This design was run with a modified .lib file in place of the original IHP SG13G2 PDK's. Gate delays, capacitances and power were changed (see the excerpt below), so these are not the results of the original IHP SG13G2. The PDK's .lef, .gds and wire RC files are unchanged.

`src/rtl/mc_control_fsm_if.sv`:
```
// Control bus between the instruction register / multicycle datapath and
// the main controller. The controller drives the master side.
interface mc_control_fsm_if #(
    parameter int unsigned ALUOP_W = 4
);
    logic [5:0]         op;
    logic [5:0]         funct;
    logic               mem_ready;
    logic               memread;
    logic               memwrite;
    logic               iord;
    logic               irwrite;
    logic               pcwrite;
    logic               branch;
    logic               ne;
    logic               alusrca;
    logic [1:0]         alusrcb;
    logic [1:0]         pcsrc;
    logic               regdst;
    logic               memtoreg;
    logic               regwrite;
    logic [ALUOP_W-1:0] aluop;
    logic               fpu_start;
    logic [3:0]         fpu_control;
    logic               fp_regwrite;
    logic               illegal;

    modport master (
        input  op, funct, mem_ready,
        output memread, memwrite, iord, irwrite, pcwrite, branch, ne,
               alusrca, alusrcb, pcsrc, regdst, memtoreg, regwrite, aluop,
               fpu_start, fpu_control, fp_regwrite, illegal
    );

    modport slave (
        output op, funct, mem_ready,
        input  memread, memwrite, iord, irwrite, pcwrite, branch, ne,
               alusrca, alusrcb, pcsrc, regdst, memtoreg, regwrite, aluop,
               fpu_start, fpu_control, fp_regwrite, illegal
    );
endinterface

```
`src/rtl/mc_control_fsm.sv`:
```
// Multicycle main controller: Moore FSM sequencing fetch, decode, execute,
// memory and writeback, stalling on mem_ready and waiting FP_LATENCY cycles
// for the FPU.
module mc_control_fsm #(
    parameter int unsigned FP_LATENCY = 4,
    parameter int unsigned ALUOP_W    = 4
) (
    input logic             clk,
    input logic             reset,
    mc_control_fsm_if.master bus
);
    localparam logic [5:0] OP_RTYPE = 6'b000000;
    localparam logic [5:0] OP_J     = 6'b000010;
    localparam logic [5:0] OP_BEQ   = 6'b000100;
    localparam logic [5:0] OP_BNE   = 6'b000101;
    localparam logic [5:0] OP_ADDI  = 6'b001000;
    localparam logic [5:0] OP_ADDIU = 6'b001001;
    localparam logic [5:0] OP_FP    = 6'b010001;
    localparam logic [5:0] OP_LW    = 6'b100011;
    localparam logic [5:0] OP_SW    = 6'b101011;

    localparam logic [ALUOP_W-1:0] ALU_ADD   = '0;
    localparam logic [ALUOP_W-1:0] ALU_SUB   = ALUOP_W'(1);
    localparam logic [ALUOP_W-1:0] ALU_RTYPE = '1;

    localparam logic [3:0] FP_CNT_INIT = 4'(FP_LATENCY - 1);

    typedef enum logic [3:0] {
        FETCH, DECODE, MEMADR, MEMRD, MEMWB, MEMWR, EXEC, RWB,
        IEXEC, IWB, BRANCH, JUMP, FPEXEC, FPWB
    } state_t;

    state_t     state;
    state_t     decode_target;
    logic       decode_illegal;
    logic [3:0] fp_cnt;
    logic [3:0] fpu_ctrl_q;
    logic       bne_q;

    logic                memread, memwrite, iord, irwrite, pcwrite, branch;
    logic                alusrca, regdst, memtoreg, regwrite;
    logic                fpu_start, fp_regwrite, illegal;
    logic [1:0]          alusrcb, pcsrc;
    logic [ALUOP_W-1:0]  aluop;

    // Instruction decode: successor of DECODE and the undecoded-instruction flag.
    always_comb begin
        decode_target  = FETCH;
        decode_illegal = 1'b0;
        case (bus.op)
            OP_LW, OP_SW:      decode_target = MEMADR;
            OP_RTYPE:          decode_target = EXEC;
            OP_ADDI, OP_ADDIU: decode_target = IEXEC;
            OP_BEQ, OP_BNE:    decode_target = BRANCH;
            OP_J:              decode_target = JUMP;
            OP_FP: begin
                if (bus.funct[5:2] == 4'b0000) decode_target  = FPEXEC;
                else                           decode_illegal = 1'b1;
            end
            default:           decode_illegal = 1'b1;
        endcase
    end

    // State register plus FP latency counter and the values latched in DECODE.
    always_ff @(posedge clk or negedge reset) begin
        if (!reset) begin
            state      <= FETCH;
            fp_cnt     <= '0;
            fpu_ctrl_q <= '0;
            bne_q      <= 1'b0;
        end else begin
            case (state)
                FETCH:  if (bus.mem_ready) state <= DECODE;
                DECODE: begin
                    state <= decode_target;
                    bne_q <= (bus.op == OP_BNE);
                    if (decode_target == FPEXEC) begin
                        fp_cnt     <= FP_CNT_INIT;
                        fpu_ctrl_q <= {bus.funct[1:0], 2'b01};
                    end
                end
                MEMADR: state <= (bus.op == OP_LW) ? MEMRD : MEMWR;
                MEMRD:  if (bus.mem_ready) state <= MEMWB;
                MEMWR:  if (bus.mem_ready) state <= FETCH;
                EXEC:   state <= RWB;
                IEXEC:  state <= IWB;
                FPEXEC: begin
                    if (fp_cnt == '0) state  <= FPWB;
                    else              fp_cnt <= fp_cnt - 4'd1;
                end
                default: state <= FETCH;
            endcase
        end
    end

    // Moore output decode; everything forced low while reset is asserted.
    // irwrite/pcwrite in FETCH are qualified by mem_ready so the IR and PC
    // load on the same edge that completes the fetch.
    always_comb begin
        memread = 1'b0; memwrite = 1'b0; iord = 1'b0; irwrite = 1'b0;
        pcwrite = 1'b0; branch = 1'b0; alusrca = 1'b0; regdst = 1'b0;
        memtoreg = 1'b0; regwrite = 1'b0; fpu_start = 1'b0;
        fp_regwrite = 1'b0; illegal = 1'b0;
        alusrcb = 2'b00; pcsrc = 2'b00; aluop = ALU_ADD;
        if (reset) begin
            case (state)
                FETCH: begin
                    memread = 1'b1; alusrcb = 2'b01;
                    irwrite = bus.mem_ready; pcwrite = bus.mem_ready;
                end
                DECODE: begin
                    alusrcb = 2'b11; illegal = decode_illegal;
                end
                MEMADR: begin alusrca = 1'b1; alusrcb = 2'b10; end
                MEMRD:  begin iord = 1'b1; memread = 1'b1; end
                MEMWB:  begin regwrite = 1'b1; memtoreg = 1'b1; end
                MEMWR:  begin iord = 1'b1; memwrite = 1'b1; end
                EXEC:   begin alusrca = 1'b1; aluop = ALU_RTYPE; end
                RWB:    begin regwrite = 1'b1; regdst = 1'b1; end
                IEXEC:  begin alusrca = 1'b1; alusrcb = 2'b10; end
                IWB:    regwrite = 1'b1;
                BRANCH: begin
                    alusrca = 1'b1; aluop = ALU_SUB; pcsrc = 2'b01; branch = 1'b1;
                end
                JUMP:   begin pcwrite = 1'b1; pcsrc = 2'b10; end
                FPEXEC: fpu_start = (fp_cnt == FP_CNT_INIT);
                FPWB:   fp_regwrite = 1'b1;
                default: ;
            endcase
        end
    end

    assign bus.memread     = memread;
    assign bus.memwrite    = memwrite;
    assign bus.iord        = iord;
    assign bus.irwrite     = irwrite;
    assign bus.pcwrite     = pcwrite;
    assign bus.branch      = branch;
    assign bus.ne          = branch & bne_q;
    assign bus.alusrca     = alusrca;
    assign bus.alusrcb     = alusrcb;
    assign bus.pcsrc       = pcsrc;
    assign bus.regdst      = regdst;
    assign bus.memtoreg    = memtoreg;
    assign bus.regwrite    = regwrite;
    assign bus.aluop       = aluop;
    assign bus.fpu_start   = fpu_start;
    assign bus.fpu_control = fpu_ctrl_q;
    assign bus.fp_regwrite = fp_regwrite;
    assign bus.illegal     = illegal;
endmodule

```
`src/flat_wrapper.sv`:
```
// flat-port wrapper written by rule: the top's interface ports become plain ports
module mc_control_fsm_flat 
#(
    parameter int unsigned FP_LATENCY = 4,
    parameter int unsigned ALUOP_W    = 4
)
  (clk, reset, bus_op, bus_funct, bus_mem_ready, bus_memread, bus_memwrite, bus_iord, bus_irwrite, bus_pcwrite, bus_branch, bus_ne, bus_alusrca, bus_alusrcb, bus_pcsrc, bus_regdst, bus_memtoreg, bus_regwrite, bus_aluop, bus_fpu_start, bus_fpu_control, bus_fp_regwrite, bus_illegal);
  mc_control_fsm_if #(.ALUOP_W(ALUOP_W)) bus_i ();
  input logic clk;
  input logic reset;
  input wire logic [$bits(bus_i.op)-1:0] bus_op;
  input wire logic [$bits(bus_i.funct)-1:0] bus_funct;
  input wire logic [$bits(bus_i.mem_ready)-1:0] bus_mem_ready;
  output wire logic [$bits(bus_i.memread)-1:0] bus_memread;
  output wire logic [$bits(bus_i.memwrite)-1:0] bus_memwrite;
  output wire logic [$bits(bus_i.iord)-1:0] bus_iord;
  output wire logic [$bits(bus_i.irwrite)-1:0] bus_irwrite;
  output wire logic [$bits(bus_i.pcwrite)-1:0] bus_pcwrite;
  output wire logic [$bits(bus_i.branch)-1:0] bus_branch;
  output wire logic [$bits(bus_i.ne)-1:0] bus_ne;
  output wire logic [$bits(bus_i.alusrca)-1:0] bus_alusrca;
  output wire logic [$bits(bus_i.alusrcb)-1:0] bus_alusrcb;
  output wire logic [$bits(bus_i.pcsrc)-1:0] bus_pcsrc;
  output wire logic [$bits(bus_i.regdst)-1:0] bus_regdst;
  output wire logic [$bits(bus_i.memtoreg)-1:0] bus_memtoreg;
  output wire logic [$bits(bus_i.regwrite)-1:0] bus_regwrite;
  output wire logic [$bits(bus_i.aluop)-1:0] bus_aluop;
  output wire logic [$bits(bus_i.fpu_start)-1:0] bus_fpu_start;
  output wire logic [$bits(bus_i.fpu_control)-1:0] bus_fpu_control;
  output wire logic [$bits(bus_i.fp_regwrite)-1:0] bus_fp_regwrite;
  output wire logic [$bits(bus_i.illegal)-1:0] bus_illegal;
  assign bus_i.op = bus_op;
  assign bus_i.funct = bus_funct;
  assign bus_i.mem_ready = bus_mem_ready;
  assign bus_memread = bus_i.memread;
  assign bus_memwrite = bus_i.memwrite;
  assign bus_iord = bus_i.iord;
  assign bus_irwrite = bus_i.irwrite;
  assign bus_pcwrite = bus_i.pcwrite;
  assign bus_branch = bus_i.branch;
  assign bus_ne = bus_i.ne;
  assign bus_alusrca = bus_i.alusrca;
  assign bus_alusrcb = bus_i.alusrcb;
  assign bus_pcsrc = bus_i.pcsrc;
  assign bus_regdst = bus_i.regdst;
  assign bus_memtoreg = bus_i.memtoreg;
  assign bus_regwrite = bus_i.regwrite;
  assign bus_aluop = bus_i.aluop;
  assign bus_fpu_start = bus_i.fpu_start;
  assign bus_fpu_control = bus_i.fpu_control;
  assign bus_fp_regwrite = bus_i.fp_regwrite;
  assign bus_illegal = bus_i.illegal;
  mc_control_fsm #(.FP_LATENCY(FP_LATENCY), .ALUOP_W(ALUOP_W)) u_core (.clk(clk), .reset(reset), .bus(bus_i));
endmodule
```
`config.mk`:
```
export PLATFORM = ihp-sg13g2
export DESIGN_NAME = mc_control_fsm_flat
export DESIGN_NICKNAME = d
export VERILOG_FILES = /design/src/rtl/mc_control_fsm_if.sv /design/src/rtl/mc_control_fsm.sv /design/src/flat_wrapper.sv
export SDC_FILE = /design/constraint.sdc
export NUM_CORES = 1
export LEC_CHECK = 0
export BUFFER_PORTS_ARGS = -buffer_cell sg13g2_buf_4
export CAP_MARGIN = 0
export CORE_AREA = 20 20 83 86
export CTS_CLUSTER_SIZE = 5
export DETAILED_ROUTE_END_ITERATION = 16
export DIE_AREA = 0 0 103 106
export LIB_FILES = /design/modified/sg13g2_stdcell_typ_1p20V_25C.lib
export PLACE_DENSITY = 0.84
export SYNTH_ARGS = -nofsm -noshare
export SYNTH_HDL_FRONTEND = slang
export SYNTH_SLANG_ARGS = --single-unit
```
`constraint.sdc`:
```
create_clock -name clk -period 1.74 [get_ports clk]
set_input_delay 0.522 -clock clk [delete_from_list [all_inputs] [get_ports clk]]
set_output_delay 0.522 -clock clk [all_outputs]
set_load 0.005 [all_outputs]
```
`ihp-sg13g2_excerpts/config.mk`:
```
# Some lines of ihp-sg13g2/config.mk
# The design's config.mk overrides what is set with ?=.
export DONT_USE_CELLS += \
sg13g2_lgcp_1 \
sg13g2_sighold \
sg13g2_slgcp_1 \
sg13g2_dfrbp_2
export MIN_ROUTING_LAYER    ?= Metal2
export MAX_ROUTING_LAYER    ?= Metal5
```
`ihp-sg13g2_excerpts/tech.lef`:
```
# Some lines of ihp-sg13g2/lef/sg13g2_tech.lef
LAYER Metal1
  TYPE ROUTING ;
  DIRECTION HORIZONTAL ;
  PITCH 0.42 ;
  WIDTH 0.16 ;
END Metal1
LAYER Metal2
  TYPE ROUTING ;
  DIRECTION VERTICAL ;
  PITCH 0.48 ;
  WIDTH 0.20 ;
END Metal2
LAYER Metal3
  TYPE ROUTING ;
  DIRECTION HORIZONTAL ;
  PITCH 0.42 ;
  WIDTH 0.20 ;
END Metal3
LAYER Metal4
  TYPE ROUTING ;
  DIRECTION VERTICAL ;
  PITCH 0.48 ;
  WIDTH 0.20 ;
END Metal4
LAYER Metal5
  TYPE ROUTING ;
  DIRECTION HORIZONTAL ;
  PITCH 0.42 ;
  WIDTH 0.20 ;
END Metal5
# Some lines of ihp-sg13g2/lef/sg13g2_stdcell.lef
SITE CoreSite
  CLASS CORE ;
  SIZE 0.48 BY 3.78 ;
END CoreSite
```
`ihp-sg13g2_excerpts/setRC.tcl`:
```
# Some lines of ihp-sg13g2/setRC.tcl
# Resistance in kohm and capacitance in pF, per um of wire. Final timing uses extracted values instead.
set_layer_rc -layer Metal2 -resistance 2.53519E-03 -capacitance 1.69121E-04
set_layer_rc -layer Metal3 -resistance 1.54329E-03 -capacitance 1.82832E-04
set_layer_rc -layer Metal4 -resistance 6.31424E-04 -capacitance 1.66454E-04
set_layer_rc -layer Metal5 -resistance 6.84051E-04 -capacitance 8.57431E-05
set_wire_rc -signal -resistance 2.07259E-03 -capacitance 1.73072E-04
set_wire_rc -clock -resistance 2.48603E-03 -capacitance 1.44812E-04
```
`ihp-sg13g2_excerpts/modified/cells.lib`:
```
/* modified .lib: these are not the original PDK's values */
/* Excerpt of the modified library that the flow read. It holds, for a selection of cell families,
   the type with the most total area after synthesis of run 1. Some cells of the worst setup path
   after layout of run 1 are included. Delay tables are given for some arcs of that path, cut to the
   rows and columns near its slews and loads. The other tables are samples, cut to their first index
   points. Everything else is left out. */
/* /design/modified/sg13g2_stdcell_typ_1p20V_25C.lib (modified) */
library (sg13g2_stdcell_typ_1p20V_25C) {
  delay_model : table_lookup;
  capacitive_load_unit (1,pf);
  leakage_power_unit : "1pW";
  time_unit : "1ns";
  voltage_unit : "1V";
  nom_voltage : 1.2;
  power_lut_template (POWER_7x7ds1) {
    variable_1 : input_transition_time;
    variable_2 : total_output_net_capacitance;
  }
  lu_table_template (TIMING_DELAY_7x7ds1) {
    variable_1 : input_net_transition;
    variable_2 : total_output_net_capacitance;
  }
  power_lut_template (passive_POWER_7x1ds1) {
    variable_1 : input_transition_time;
  }
  cell (sg13g2_a21oi_1) {
    area : 9.072;
    cell_leakage_power : 52.6594;
    pin (Y) {
      direction : "output";
      function : "!((A1*A2)+B1)";
      max_capacitance : 0.3;
      timing () {
        related_pin : "A1";
        timing_sense : negative_unate;
        timing_type : combinational;
        cell_rise (TIMING_DELAY_7x7ds1) {
          index_1 ("0.0186, 0.0966");
          index_2 ("0.001, 0.0234, 0.039");
          values ( \
            "0.0567613, 0.216231, 0.325171", \
            "0.0879038, 0.255506, 0.364959" \
          );
        }
      }
    }
    pin (A1) {
      direction : "input";
      capacitance : 0.00367698;
    }
    pin (A2) {
      direction : "input";
      capacitance : 0.00372038;
    }
    pin (B1) {
      direction : "input";
      capacitance : 0.00351151;
    }
  }
  cell (sg13g2_and4_1) {
    area : 14.5152;
    cell_leakage_power : 123.046;
    pin (X) {
      direction : "output";
      function : "(A*B*C*D)";
      max_capacitance : 0.3;
      timing () {
        related_pin : "A";
        timing_sense : positive_unate;
        timing_type : combinational;
        cell_fall (TIMING_DELAY_7x7ds1) {
          index_1 ("0.0186, 0.0966");
          index_2 ("0.001, 0.0234");
          values ( \
            "0.0686289, 0.130177", \
            "0.107226, 0.170177" \
          );
        }
      }
    }
    pin (A) {
      direction : "input";
      capacitance : 0.00241717;
    }
    pin (B) {
      direction : "input";
      capacitance : 0.00254571;
    }
    pin (C) {
      direction : "input";
      capacitance : 0.00254101;
    }
    pin (D) {
      direction : "input";
      capacitance : 0.00254913;
    }
  }
  cell (sg13g2_buf_1) {
    area : 7.2576;
    cell_leakage_power : 69.4997;
    pin (X) {
      direction : "output";
      function : "A";
      max_capacitance : 0.3;
    }
    pin (A) {
      direction : "input";
      capacitance : 0.00264817;
    }
  }
  cell (sg13g2_buf_8) {
    area : 23.5872;
    pin (X) {
      direction : "output";
      function : "A";
      max_capacitance : 2.4;
      timing () {
        related_pin : "A";
        timing_sense : positive_unate;
        timing_type : combinational;
        cell_fall (TIMING_DELAY_7x7ds1) {
          index_1 ("0.0186, 0.0966");
          index_2 ("0.001, 0.1872");
          values ( \
            "0.0567367, 0.115726", \
            "0.0901782, 0.150256" \
          );
        }
      }
    }
    pin (A) {
      direction : "input";
      capacitance : 0.010022;
    }
  }
  cell (sg13g2_dfrbpq_1) {
    area : 48.9888;
    cell_leakage_power : 301.204;
    pin (Q) {
      direction : "output";
      function : "IQ";
      max_capacitance : 0.3;
      timing () {
        related_pin : "CLK";
        timing_sense : non_unate;
        timing_type : rising_edge;
        cell_rise (TIMING_DELAY_7x7ds1) {
          index_1 ("0.0186, 0.0966");
          index_2 ("0.001, 0.0234");
          values ( \
            "0.179759, 0.254789", \
            "0.222965, 0.298657" \
          );
        }
      }
    }
    pin (CLK) {
      direction : "input";
      capacitance : 0.00315744;
      internal_power () {
        rise_power (passive_POWER_7x1ds1) {
          index_1 ("0.0186, 0.0966");
          values ( \
            "0.012041, 0.0116199" \
          );
        }
      }
    }
    pin (D) {
      direction : "input";
      capacitance : 0.00161837;
    }
    pin (RESET_B) {
      direction : "input";
      capacitance : 0.00579879;
    }
    ff (IQ,IQN) {
      clear : "RESET_B'";
      clocked_on : "CLK";
      next_state : "D";
    }
  }
  cell (sg13g2_inv_1) {
    area : 5.4432;
    cell_leakage_power : 43.4722;
    pin (Y) {
      direction : "output";
      function : "!(A)";
      max_capacitance : 0.3;
      timing () {
        related_pin : "A";
        timing_sense : negative_unate;
        timing_type : combinational;
        cell_rise (TIMING_DELAY_7x7ds1) {
          index_1 ("0.0186, 0.0966");
          index_2 ("0.001, 0.0234");
          values ( \
            "0.0213873, 0.0882928", \
            "0.0414267, 0.132474" \
          );
        }
      }
    }
    pin (A) {
      direction : "input";
      capacitance : 0.00355564;
    }
  }
  cell (sg13g2_mux2_1) {
    area : 18.144;
    cell_leakage_power : 174.901;
    pin (X) {
      direction : "output";
      function : "(!S*A0)+(S*A1)";
      max_capacitance : 0.3;
      timing () {
        related_pin : "A0";
        timing_sense : positive_unate;
        timing_type : combinational;
        cell_rise (TIMING_DELAY_7x7ds1) {
          index_1 ("0.0186, 0.0966");
          index_2 ("0.001, 0.0234");
          values ( \
            "0.0917597, 0.173782", \
            "0.133007, 0.215416" \
          );
        }
      }
      internal_power () {
        related_pin : "S";
        rise_power (POWER_7x7ds1) {
          index_1 ("0.0186, 0.0966, 0.174");
          index_2 ("0.001, 0.0234");
          values ( \
            "0.0112552, 0.0117271", \
            "0.0111419, 0.0115899", \
            "0.0111032, 0.0114635" \
          );
        }
      }
    }
    pin (A0) {
      direction : "input";
      capacitance : 0.00258591;
    }
    pin (A1) {
      direction : "input";
      capacitance : 0.00268269;
    }
    pin (S) {
      direction : "input";
      capacitance : 0.00469679;
    }
  }
  cell (sg13g2_nand2b_1) {
    area : 9.072;
    cell_leakage_power : 73.3123;
    pin (Y) {
      direction : "output";
      function : "!(!A_N*B)";
      max_capacitance : 0.3;
      timing () {
        related_pin : "A_N";
        timing_sense : positive_unate;
        timing_type : combinational;
        cell_rise (TIMING_DELAY_7x7ds1) {
          index_1 ("0.0186, 0.0966, 0.174");
          index_2 ("0.001, 0.0234, 0.039");
          values ( \
            "0.0692796, 0.156359, 0.214242", \
            "0.113637, 0.201475, 0.259607", \
            "0.141612, 0.230254, 0.288293" \
          );
        }
      }
    }
    pin (A_N) {
      direction : "input";
      capacitance : 0.00215249;
    }
    pin (B) {
      direction : "input";
      capacitance : 0.00290436;
    }
  }
  cell (sg13g2_nor2_1) {
    area : 7.2576;
    cell_leakage_power : 58.0465;
    pin (Y) {
      direction : "output";
      function : "!(A+B)";
      max_capacitance : 0.3;
      internal_power () {
        related_pin : "B";
        rise_power (POWER_7x7ds1) {
          index_1 ("0.0186, 0.0966, 0.174");
          index_2 ("0.001, 0.0234");
          values ( \
            "0.00163174, 0.00193694", \
            "0.00157081, 0.00175191", \
            "0.00168337, 0.00173576" \
          );
        }
      }
    }
    pin (A) {
      direction : "input";
      capacitance : 0.00343597;
    }
    pin (B) {
      direction : "input";
      capacitance : 0.00329854;
    }
  }
  cell (sg13g2_nor4_2) {
    area : 21.7728;
    pin (Y) {
      direction : "output";
      function : "!(A+B+C+D)";
      max_capacitance : 0.6;
      timing () {
        related_pin : "C";
        timing_sense : negative_unate;
        timing_type : combinational;
        cell_rise (TIMING_DELAY_7x7ds1) {
          index_1 ("0.0186, 0.0966");
          index_2 ("0.001, 0.0468");
          values ( \
            "0.112532, 0.450802", \
            "0.141653, 0.482934" \
          );
        }
      }
    }
    pin (A) {
      direction : "input";
      capacitance : 0.00650753;
    }
    pin (B) {
      direction : "input";
      capacitance : 0.00646039;
    }
    pin (C) {
      direction : "input";
      capacitance : 0.00640943;
    }
    pin (D) {
      direction : "input";
      capacitance : 0.00625339;
    }
  }
  cell (sg13g2_o21ai_1) {
    area : 9.072;
    cell_leakage_power : 62.0536;
    pin (Y) {
      direction : "output";
      function : "!((A1+A2)*B1)";
      max_capacitance : 0.3;
      timing () {
        related_pin : "A1";
        timing_sense : negative_unate;
        timing_type : combinational;
        cell_fall (TIMING_DELAY_7x7ds1) {
          index_1 ("0.174, 0.3294, 0.6408");
          index_2 ("0.001, 0.0234, 0.039");
          values ( \
            "0.0988746, 0.226928, 0.301458", \
            "0.122617, 0.280004, 0.362946", \
            "0.151351, 0.361304, 0.461856" \
          );
        }
      }
    }
    pin (A1) {
      direction : "input";
      capacitance : 0.00424815;
    }
    pin (A2) {
      direction : "input";
      capacitance : 0.00420916;
    }
    pin (B1) {
      direction : "input";
      capacitance : 0.00404413;
    }
  }
  cell (sg13g2_or2_1) {
    area : 9.072;
    cell_leakage_power : 63.1923;
    pin (X) {
      direction : "output";
      function : "(A+B)";
      max_capacitance : 0.3;
    }
    pin (A) {
      direction : "input";
      capacitance : 0.00209844;
    }
    pin (B) {
      direction : "input";
      capacitance : 0.00195255;
    }
  }
  cell (sg13g2_or4_1) {
    area : 14.5152;
    pin (X) {
      direction : "output";
      function : "(A+B+C+D)";
      max_capacitance : 0.3;
      timing () {
        related_pin : "A";
        timing_sense : positive_unate;
        timing_type : combinational;
        cell_fall (TIMING_DELAY_7x7ds1) {
          index_1 ("0.0186, 0.0966");
          index_2 ("0.001, 0.0234");
          values ( \
            "0.22359, 0.32795", \
            "0.255012, 0.359347" \
          );
        }
      }
    }
    pin (A) {
      direction : "input";
      capacitance : 0.00219967;
    }
    pin (B) {
      direction : "input";
      capacitance : 0.00212258;
    }
    pin (C) {
      direction : "input";
      capacitance : 0.00209473;
    }
    pin (D) {
      direction : "input";
      capacitance : 0.00202495;
    }
  }
  cell (sg13g2_tielo) {
    area : 7.2576;
    cell_leakage_power : 34.1303;
    pin (L_LO) {
      direction : "output";
      function : "0";
    }
  }
  cell (sg13g2_xnor2_1) {
    area : 14.5152;
    cell_leakage_power : 91.5405;
    pin (Y) {
      direction : "output";
      function : "!(A^B)";
      max_capacitance : 0.3;
      timing () {
        related_pin : "A";
        timing_sense : non_unate;
        timing_type : combinational;
        cell_rise (TIMING_DELAY_7x7ds1) {
          index_1 ("0.0186, 0.0966, 0.174");
          index_2 ("0.001, 0.0234");
          values ( \
            "0.0495005, 0.169638", \
            "0.0745634, 0.198911", \
            "0.090133, 0.224194" \
          );
        }
      }
    }
    pin (A) {
      direction : "input";
      capacitance : 0.0062964;
    }
    pin (B) {
      direction : "input";
      capacitance : 0.00569891;
    }
  }
}
```
Results with the modified .lib:
# --- After elaboration in Yosys (flattened, before gate mapping) ---
# Cells that the tools add are included.
classes:
  eq_ne: 29
  bitwise: 1
  n_mux: 45
  addsub: 1
  reduce_logical: 17
ops:
  columns: ["operator", "count"]
  rows:
  - ["2-to-1 mux 4 bit", 8]
  - ["case mux 4 bit (8 select lines)", 1]
  - ["== test 4 bit, second input constant", 7]
  - ["2-to-1 mux 1 bit", 26]
  - ["case mux 4 bit (6 select lines)", 1]
  - ["== test 4 x 3 -> 1 bit, second input constant", 4]
  - ["case mux 4 bit (2 select lines)", 2]
  - ["== test 4 x 2 -> 1 bit, second input constant", 3]
  - ["== test 6 x 3 -> 1 bit, second input constant", 2]
  - ["== test 6 x 4 -> 1 bit, second input constant", 2]
  - ["== test 6 bit, second input constant", 2]
  - ["zero test 4 bit", 3]
  - ["OR reduction 2 bit", 6]
  - ["!= test 2 bit, second input constant", 4]
  - ["OR reduction 8 bit", 1]
  - ["== test 6 x 2 -> 1 bit, second input constant", 1]
  - ["== test 6 x 5 -> 1 bit, second input constant", 1]
  - ["zero test 6 bit", 1]
  - ["case mux 2 bit (3 select lines)", 1]
  - ["== test 4 x 1 -> 1 bit, second input constant", 1]
  - ["2-to-1 mux 2 bit", 2]
  - ["!= test 2 x 1 -> 1 bit, second input constant", 2]
  - ["case mux 1 bit (2 select lines)", 2]
  - ["case mux 2 bit (2 select lines)", 1]
  - ["9 further kinds", 9]
totals:
  input_bits: 15
  register_bits: 12
  elab_cells: 97

# --- Depth between registers and ports, before layout ---
# Gate-level depths: netlist of run 1.
depth:
  depth_word: 6
  depth_mapped: 6
  mapped_depth_nobuf: 5

# --- Worst setup path after synthesis of run 1 ---
# No wires, ideal clock.
synth_timing:
  path_kind: "input port to output port"
  from: "in bus_op[2]"
  to: "out bus_illegal"
  arrival_ns: 1.170
  stages: 4
  path_slack_ns: 0.048
  path_buffers: 0
  cell_sequence: "or4_1 nor4_2 o21ai_1 and4_1"
synth_between:
  elab_chain_len: 5
  word_cells_on_any_way: 13
synth_rtl:
  columns: ["element", "line_no", "rtl"]
  rows:
  - ["start, declared", "flat_wrapper.sv:11", "input wire logic [$bits(bus_i.op)-1:0] bus_op;"]
  - ["== test 6 bit (tied with other cells)", "mc_control_fsm.sv:50", "case (bus.op)"]
  - ["OR reduction 8 bit (no line)", null, null]
  - ["case mux 1 bit (2 select lines) *", "mc_control_fsm.sv:50", null]
  - ["2-to-1 mux 1 bit *", "mc_control_fsm.sv:106", "case (state)"]
  - ["2-to-1 mux 1 bit *", "mc_control_fsm.sv:105", "if (reset) begin"]
  - ["end, declared", "flat_wrapper.sv:31", "output wire logic [$bits(bus_i.illegal)-1:0] bus_illegal;"]
# Mark *: on every way between the ends. The rest lies on a longest branch, timed or not.

# --- Worst setup path in the final report of run 1 ---
# Ends and elaborated chain as after synthesis.

# --- The excerpt's cells in the synthesized netlist of run 1 ---
synth_cell_usage:
  columns: ["cell", "count", "total_area_um2"]
  rows:
  - ["dfrbpq_1", 12, 587.9]
  - ["mux2_1", 5, 90.7]
  - ["nor2_1", 12, 87.1]
  - ["nand2b_1", 9, 81.6]
  - ["o21ai_1", 9, 81.6]
  - ["nor4_2", 3, 65.3]
  - ["a21oi_1", 7, 63.5]
  - ["buf_1", 7, 50.8]
  - ["or2_1", 5, 45.4]
  - ["and4_1", 3, 43.5]
  - ["xnor2_1", 3, 43.5]
  - ["inv_1", 7, 38.1]
  - ["or4_1", 1, 14.5]
  - ["tielo", 1, 7.3]
  - ["other types (16)", 52, 531.5]
  - ["all cells", 136, 1832.4]

# --- Cell delays on the worst setup path of the routed design of run 1 ---
# Loads are pin plus wire capacitance. Wire resistance can move a delay away from a plain table lookup.
layout_path_start:
  path_kind: "input port to output port"
  input_arrival_ns: 0.5220
layout_arcs:
  columns: ["cell", "arc", "edges", "wire_delay_in_ns", "input_transition_ns", "fanout", "load_cap_pF", "arc_delay_ns"]
  rows:
  - ["buf_8", "A to X", "fall to fall", 0.0002, 0.0004, 2, 0.0070, 0.0508]
  - ["or4_1", "A to X", "fall to fall", 0.0000, 0.0159, 1, 0.0079, 0.2546]
  - ["nor4_2", "C to Y", "fall to rise", 0.0000, 0.0668, 2, 0.0116, 0.2092]
  - ["o21ai_1", "A1 to Y", "rise to fall", 0.0002, 0.1954, 2, 0.0082, 0.1446]
  - ["and4_1", "A to X", "fall to fall", 0.0001, 0.0916, 1, 0.0068, 0.1210]
  - ["buf_4", "A to X", "fall to fall", 0.0001, 0.0374, 1, 0.0080, 0.0687]
layout_path_end:
  arrival_ns: 1.3716
  t_required_ns: 1.2180
  path_slack_ns: -0.1536

Results with the modified .lib:
==> flow_summary.yaml, run 1 <==
power_and_ir_drop:
  p_switching_mw: 0.358
  p_int_mw: 0.766
  combPwrFrac_pct: 42.7
  seq_power_share_pct: 48.4
  clkPwrFrac_pct: 8.9
  p_leak_nw: 56.7
  swShare_pct: 31.8
  p_per_area_nw_per_um2: 436
  total_power_mw: 1.12
  peakVddDrop_mv: 4.34
floorplanning:
  initial_utilization_pct: 48.6
  rows: 16
  ioPinCount: 41
  coreArea_um2: 3770
  die-width_um: 103
  dieArea_um2: 10900
  tapCellCount: 0
  die_h_um: 106
placement:
  pre_cts_slack_ps: -156
  port_buffers: 39
  gp_congestion: 0.556
  numPlacedInstances: 186
  dp_hpwl_um: 3800
flow_run:
  maxCapViolCount: 0
clock_tree:
  worstSkewPairLatency_ps: 160
  cts.clk_slew.worst_paths_ps: 60
  cts.root.buffer_cell: "buf_2"
  clock_sinks: 12
  ctsHtreeMaxLevel: 1
  cts-buffers-inserted: 3
  cts_buffer_depth: 2
  postCtsHoldBufs: 0
  tritoncts: "built"
worst_setup_path:
  rr_worst_depth: 6
  slowest_stage: "or4_1"
  crit_buf_inv: 2
  crit_chain: "buf_8 > or4_1 > nor4_2 > o21ai_1 > and4_1 > buf_4"
  r2r_slack_ps: 230
  slowest_delay_ps: 250
  crit_start: "bus_op[2]"
  crit_path_max_fanout: 2
  end_kind: "output pin"
  cp-start-kind: "primary input"
  critical-path-top-delay-family: "simple AND/OR/NAND/NOR gates"
  worst_ep_arrival_time_ps: 1370
  endpoint: "bus_illegal"
  timing.rr.end: "u_core.bus.fpu_control[3]"
  reg2reg_from: "u_core.state[0]"
  worstPathRequired_ps: 1220
  cp.depth: 6
  path_class: "primary input to output pin"
drt:
  drc: 0
  wirelength_metal2_um: 2220
  vias: 1192
  metal3WireLength_um: 2160
  dr.pass1.iters: 4
  drt.antenna.violating_nets: 0
  drt_iter0_markers: 62
  finalWirelength_um: 4660
  route.metal4.wl_um: 278
  avgViaCountPerCell: 6.18
  wire_per_inst_um: 24.1
finish:
  fillers: 187
  layout_common_cells: "buf_4, buf_1"
  antenna_cells: 0
  area_delta_synth_final_pct: 40.8
  finalNetCount: 210
  layout-drive-gt1-share_pct: 32.1
  seqCellArea_um2: 593
  multiInputGateArea_um2: 1150
  final_common_cell: "buf_4"
  finalNonFillerCells: 193
grt:
  grt_use_total_pct: 5.86
  grt_pass1_wl_um: 7140
  overflow: 0
  grt_pass1_vias: 1130
  grt_antenna_before_repair: 0
  grt_start_max_net_pins: 9
sta:
  tns_ps: -154
  finalWorstSetupSlack_ps: -154
  worst_slew_pin_slew_ps: 277
  report.final.setup_viol: 1
  clock.fmax_mhz: 528
  skew_ps: 7.75
  drv_fanout: 0
  slew_headroom_pct: 88.9
  worst_hold_slack_ps: 356
  hold_viol_final: 0
  fin_crit_sh_pct: 109
  rsz0062_at_grt: "yes"
  finalMaxSlewViolations: 0
  period_minus_slack_ps: 1890
logic_synthesis:
  synth_comb_area_leader: "simple AND/OR/NAND/NOR gates"
  syn-num-nets: 151
  seq_area_frac_synth_pct: 32.1
  synthSimpleGateAreaFrac_pct: 39.7
  synth_area_um2: 1830
  synth_seq_cells: 12
  ys_types: 30
  synth_mux_area_share_pct: 4.95
  syn-instance-count: 136
  synth_compound_area_share_pct: 13.3
  avgSynthCellArea_um2: 13.5
  synth-xor-area-share_pct: 3.17
  yosys_warnings: 1
outcome:
  violations: "setup timing"
  run_status: "complete, but fails checks"
min_path:
  min_path_type: "flip-flop to flip-flop"
flip-flops by register name, summed over array words and instances (netlist names):
register / count
u_core.fp_cnt: 4
u_core.bne_q: 1
u_core.bus.fpu_control: 3
u_core.state: 4
synth_stat cells:
master    number  area, µm²
a21o_1         4       50.8
a21oi_1        7       63.5
a221oi_1       1       14.5
a22oi_1        3       32.5
and2_1         4       36.3
and4_1         3       43.5
buf_1          7       50.8
buf_4          2       29.0
dfrbpq_1      12        588
inv_1          7       38.1
mux2_1         5       90.7
nand2_1        8       58.1
nand2_2        2       21.8
nand2b_1       9       81.6
nand3_1        5       45.4
nand3b_1       3       38.1
nand4_1        2       21.8
nor2_1        12       87.1
nor2_2         1       10.9
nor2b_1        6       54.4
nor3_1         6       54.4
nor3_2         1       16.3
nor4_1         3       32.7
nor4_2         3       65.3
o21ai_1        9       81.6
or2_1          5       45.4
or4_1          1       14.5
tielo          1       7.26
xnor2_1        3       43.5
xor2_1         1       14.5
worst min-delay path, cell delays in order, from the launching register on:
cell,delay [ps]
dfrbpq_1,220
nand2b_1,60
o21ai_1,50
how the worst min path moves through the flow:
stage,to,slack (ps),start,cells past startpoint
after floorplan,u_core.fp_cnt[3],310,u_core.fp_cnt[3],2
after global placement,u_core.fp_cnt[3],320,u_core.fp_cnt[3],2
after detailed placement,u_core.bne_q,340,u_core.bne_q,2
after CTS,u_core.bne_q,360,u_core.bne_q,2
after global routing,u_core.bne_q,380,u_core.bne_q,2
final,u_core.bne_q,360,u_core.bne_q,2
cell type report:
type	instances	share of cell area [%]
clock buffers	3	1.05
repair buffers	63	29.5
tie cells	1	0.281
flip-flops and latches	12	23.0
multi-input cells	107	44.7
inverters	7	1.48
power by group through the flow:
stage	clock [mW]	combinational, mW	sequential, mW
finish	0.0996	0.480	0.545
floorplan	0	0.279	0.535
CTS	0.0997	0.458	0.542
detailed placement	0	0.445	0.550
global route	0.108	0.523	0.552
global placement	0	0.433	0.546
layer usage:
layer / GRT usage [%] / part of all wire, % / vias up
Metal4: 0.0920 / 6.0 / 0
Metal1: - / - / 593
Metal5: 0 / 0 / -
Metal2: 15.1 / 48 / 545
Metal3: 9.12 / 46 / 54
logic make-up after synthesis:
| kind of cell | after synthesis |
|---|---|
| flops | 12 |
| other cells | 1 |
| compound gates | 24 |
| buf+inv | 16 |
| xor+xnor | 4 |
| simple gates | 74 |
| mux | 5 |
per-stage QoR:
stage / util [%] / area, µm²
floorplan: - / 1830
CTS: 67.0 / 2530
detailed placement: 65.3 / 2460
global route: 68.4 / 2580
finish: 68.4 / 2580
global placement: 65.3 / 2460
what timing repair did:
item / 4_1_cts / 5_1_grt
pin swaps: 1 / 2
setup buffers: 1 / 3
gates resized for setup: 6 / 8
hold endpoints to repair: 0 / 0
endpoints found under the setup margin: 8 / 16
No activity file was read; power rests on OpenSTA's default activity.
==> inputs of run 2 (changes only) <==
HOLD_SLACK_MARGIN = 0.12   (was unset)
PLACE_DENSITY = 0.75   (was 0.84)
Results with the modified .lib:
==> run 2 against run 1 <==
The flow still finishes with violations (setup timing). Hold slack improved by 3.5 ps. First-iteration DRC count unchanged. Count of clock-buffer cells in the layout did not move. Global-route usage up 0.13 points. Total power is 0.45% lower. Via count shrank 3.3%. Setup slack gained 24 ps. Clock skew down 4.6 ps. Critical path type unchanged. Highest routed layer unchanged.
==> flow_summary.yaml, run 2 (synthesis results as in run 1) <==
worst_setup_path:
  cp-start-kind: "primary input"
  path_class: "primary input to output pin"
  end_kind: "output pin"
  worst_ep_arrival_time_ps: 1350
  crit_path_max_fanout: 2
  worstPathRequired_ps: 1220
placement:
  place_area_um2: 2500
  dp_hpwl_um: 3880
  port_buffers: 39
  pre_cts_slack_ps: -138
  gp_congestion: 0.518
clock_tree:
  worstSkewPairLatency_ps: 160
  tritoncts: "built"
  cts.clk_slew.worst_paths_ps: 70
  cts.root.buffer_cell: "buf_2"
  cts-buffers-inserted: 3
  clock_sinks: 12
  ctsHtreeMaxLevel: 1
  cts_buffer_depth: 2
floorplanning:
  die-width_um: 103
  ioPinCount: 41
  die_h_um: 106
  initial_utilization_pct: 48.6
  dieArea_um2: 10900
  tapCellCount: 0
  coreArea_um2: 3770
  rows: 16
drt:
  wire_per_inst_um: 24.3
  avgViaCountPerCell: 5.91
  finalWirelength_um: 4730
  dr.pass1.iters: 4
  drc: 0
  drt.antenna.violating_nets: 0
  vias: 1153
  drt_iter0_markers: 62
sta:
  skew_ps: 3.13
  clock.fmax_mhz: 535
  tns_ps: -130
  drv_fanout: 0
  slew_headroom_pct: 91.5
  finalMaxSlewViolations: 0
  report.final.setup_viol: 1
  worst_slew_pin_slew_ps: 214
  hold_viol_final: 0
  rsz0062_at_grt: "yes"
  finalWorstSetupSlack_ps: -130
  fin_crit_sh_pct: 107
  period_minus_slack_ps: 1870
grt:
  grt_pass1_wl_um: 7260
  grt_pass1_vias: 1161
  overflow: 0
  grt_antenna_before_repair: 0
  grt_use_total_pct: 5.98
  grt_start_max_net_pins: 9
finish:
  area_delta_synth_final_pct: 42.6
  layout_common_cells: "buf_4, buf_1, nor2_1"
  final_common_cell: "buf_4"
  finalNetCount: 212
  layout-drive-gt1-share_pct: 32.3
  postLayoutCoreUtil_pct: 69.2
  antenna_cells: 0
  design_area_um2: 2610
power_and_ir_drop:
  p_per_area_nw_per_um2: 428
  peakVddDrop_mv: 5.07
  p_leak_nw: 55.2
  total_power_mw: 1.12
outcome:
  violations: "setup timing"
  run_status: "complete, but fails checks"
min_path:
  min_path_type: "flip-flop to flip-flop"
flow_run:
  maxCapViolCount: 0
==> run 2: layout make-up <==
type	count	area, µm²
Clock buffer	3	27.2
Fill cell	196	1160
Inverter	7	38.1
Multi-Input combinational cell	107	1140
Sequential cell	12	595
Tie cell	1	7.26
Timing Repair Buffer	65	804
==> run 2: repair_timing <==
item,4_1_cts,5_1_grt
setup buffers,0,2
hold buffers,0,0
gates resized for setup,4,10
endpoints found under the setup margin,3,11
pin swaps,2,3
==> run 2: routing by layer <==
layer / up-vias / track usage [%] / share of wire (%) / routed length [µm]
Metal2: 531 / 16.2 / 58 / 2740
Metal5: - / 0 / 0 / 0
Metal4: 0 / 0.0920 / 2.0 / 94
Metal3: 28 / 8.79 / 40 / 1890
Metal1: 594 / - / - / -
==> run 2: worst paths after layout <==
path / to / depth (start not counted) / slack, ps / from
max: bus_illegal / 6 / -130 / bus_op[2]
min: u_core.bus.fpu_control[0] / 1 / 360 / u_core.bus.fpu_control[0]
max reg2reg: u_core.bus.fpu_control[3] / 6 / 220 / u_core.state[0]
min reg2reg: u_core.bus.fpu_control[0] / 1 / 360 / u_core.bus.fpu_control[0]
max in group asynchronous: u_core.state[2] / 4 / 700 / reset
min in group asynchronous: u_core.bne_q / 2 / 600 / reset
==> run 2: where the power goes <==
group	internal, mW	switching [mW]
clock network	0.0362	0.0636
registers	0.497	0.0593
logic	0.232	0.231
==> run 2: through the flow <==
| step | hold slack (ps) | instances |
|---|---|---|
| 2_1_floorplan | 314 | 136 |
| 3_3_place_gp | 325 | 190 |
| 4_1_cts | 362 | 193 |
| 5_1_grt | 392 | 195 |
| 6_report | 360 | 195 |
| 3_5_place_dp | 339 | 190 |
==> run 2: critical path, cell delays in order <==
cell and delay (ps):
buf_16 50, or4_1 250, nor4_2 200, o21ai_1 130, and4_1 120, buf_4 70
==> inputs of run 3 (changes only) <==
CORE_AREA = 18 18 81 84   (was 20 20 83 86)
DIE_AREA = 0 0 99 102   (was 0 0 103 106)
GPL_ROUTABILITY_DRIVEN = 0   (was unset)
Results with the modified .lib:
==> run 3 against run 2 <==
Sequential power about the same. The flow still finishes with violations (setup timing). Sequential cell count unchanged. Utilization is 1.1 points lower. Critical endpoint unchanged.
==> flow_summary.yaml, run 3 (synthesis results as in run 1) <==
outcome:
  run_status: "complete, but fails checks"
  violations: "setup timing"
floorplanning:
  coreArea_um2: 4010
  initial_utilization_pct: 45.7
  ioPinCount: 41
  tapCellCount: 0
  dieArea_um2: 10100
  rows: 17
  die_h_um: 102
  die-width_um: 99
drt:
  avgViaCountPerCell: 5.93
  vias: 1209
  wire_per_inst_um: 23.1
  finalWirelength_um: 4700
  drt.antenna.violating_nets: 0
  drt_iter0_markers: 140
  dr.pass1.iters: 4
  drc: 0
sta:
  slew_headroom_pct: 90.3
  rsz0062_at_grt: "yes"
  fin_crit_sh_pct: 107
  hold_viol_final: 0
  tns_ps: -129
  drv_fanout: 0
  report.final.setup_viol: 1
  finalMaxSlewViolations: 0
  skew_ps: 0.800
  period_minus_slack_ps: 1870
  worst_slew_pin_slew_ps: 242
  clock.fmax_mhz: 535
  finalWorstSetupSlack_ps: -129
worst_setup_path:
  crit_start: "bus_op[2]"
  cp-start-kind: "primary input"
  reg2reg_from: "u_core.state[0]"
  end_kind: "output pin"
  path_class: "primary input to output pin"
  crit_path_max_fanout: 2
  worst_ep_arrival_time_ps: 1350
  worstPathRequired_ps: 1220
finish:
  finalNetCount: 221
  layout_common_cells: "buf_4, buf_1, nor2_1, nand2b_1, o21ai_1"
  fillers: 208
  postLayoutCoreUtil_pct: 68.1
  final_common_cell: "buf_4"
  layout-drive-gt1-share_pct: 33.3
  design_area_um2: 2730
  antenna_cells: 0
  area_delta_synth_final_pct: 49.0
grt:
  grt_pass1_wl_um: 7500
  overflow: 0
  grt_start_max_net_pins: 9
  grt_pass1_vias: 1188
  grt_antenna_before_repair: 0
  grt_use_total_pct: 6.48
power_and_ir_drop:
  clkPwrFrac_pct: 8.2
  p_per_area_nw_per_um2: 419
  p_switching_mw: 0.361
  p_leak_nw: 60.3
  combPwrFrac_pct: 43.4
  peakVddDrop_mv: 5.86
  total_power_mw: 1.14
  seq_power_share_pct: 48.4
  swShare_pct: 31.6
  p_int_mw: 0.783
min_path:
  min_path_type: "flip-flop to flip-flop"
  hold_start: "u_core.fp_cnt[3]"
placement:
  port_buffers: 39
  place_area_um2: 2490
  dp_hpwl_um: 3710
  pre_cts_slack_ps: -147
clock_tree:
  cts.root.buffer_cell: "buf_2"
  cts-buffers-inserted: 3
  tritoncts: "built"
  worstSkewPairLatency_ps: 150
  cts_buffer_depth: 2
  cts.clk_slew.worst_paths_ps: 60
  clock_sinks: 12
  ctsHtreeMaxLevel: 1
flow_run:
  maxCapViolCount: 0
run 3: changes by cell type in the layout (fill, tap and decap cells not counted):
cell,before,now
buf_1,21,30
nor2_1,11,9
nor4_1,3,1
nor2_2,2,4
inv_2,0,1
inv_1,7,6
buf_16,1,2
buf_8,1,0
nor4_2,3,5
run 3: final timing paths:
| check | end | slack [ps] | cells after the start |
|---|---|---|---|
| setup / recovery | bus_illegal | -130 | 6 |
| hold / removal | u_core.fp_cnt[3] | 360 | 2 |
| setup reg to reg | u_core.bus.fpu_control[3] | 210 | 6 |
| hold reg to reg | u_core.fp_cnt[3] | 360 | 2 |
| max in group asynchronous | u_core.fp_cnt[1] | 990 | 2 |
| min in group asynchronous | u_core.state[2] | 530 | 1 |
run 3: what timing repair did:
action / 4_1_cts / 5_1_grt
setup buffers: 3 / 9
hold buffers: 0 / 0
pin swaps: 2 / 5
gates resized for setup: 5 / 16
endpoints found under the setup margin: 4 / 15
endpoints found under the hold margin: 0 / 0
run 3: per-stage QoR:
step | instances | hold WS, ps
after floorplan | 136 | 314
after global placement | 189 | 324
after detailed placement | 189 | 335
after CTS | 195 | 358
after global routing | 204 | 380
final | 204 | 357
run 3: worst max-delay path: stages:
cell     delay [ps]
buf_16           50
or4_1           250
nor4_2          200
o21ai_1         130
and4_1          120
buf_4            70
run 3: power by group through the flow:
stage / Sequential, mW / Clock (mW) / Combinational, mW
finish: 0.554 / 0.0941 / 0.497
global route: 0.558 / 0.112 / 0.551
CTS: 0.551 / 0.0998 / 0.450
detailed placement: 0.557 / 0 / 0.441
global placement: 0.554 / 0 / 0.430
floorplan: 0.535 / 0 / 0.279
run 3: layout make-up:
cell class / instances / area [µm²] / area share, %
inverters: 7 / 39.9 / 1.46
tie cells: 1 / 7.26 / 0.266
repair buffers: 74 / 891 / 32.6
flip-flops and latches: 12 / 595 / 21.8
multi-input cells: 107 / 1170 / 42.9
clock buffers: 3 / 27.2 / 0.997
run 3: metal layers:
metal	global-route usage, %	vias to the layer above	share of wire, %	routed length [µm]
Metal1	-	617	-	-
Metal2	16.7	554	51	2390
Metal3	9.55	38	45	2110
Metal4	0.376	0	4.2	199
Metal5	0	-	0	0
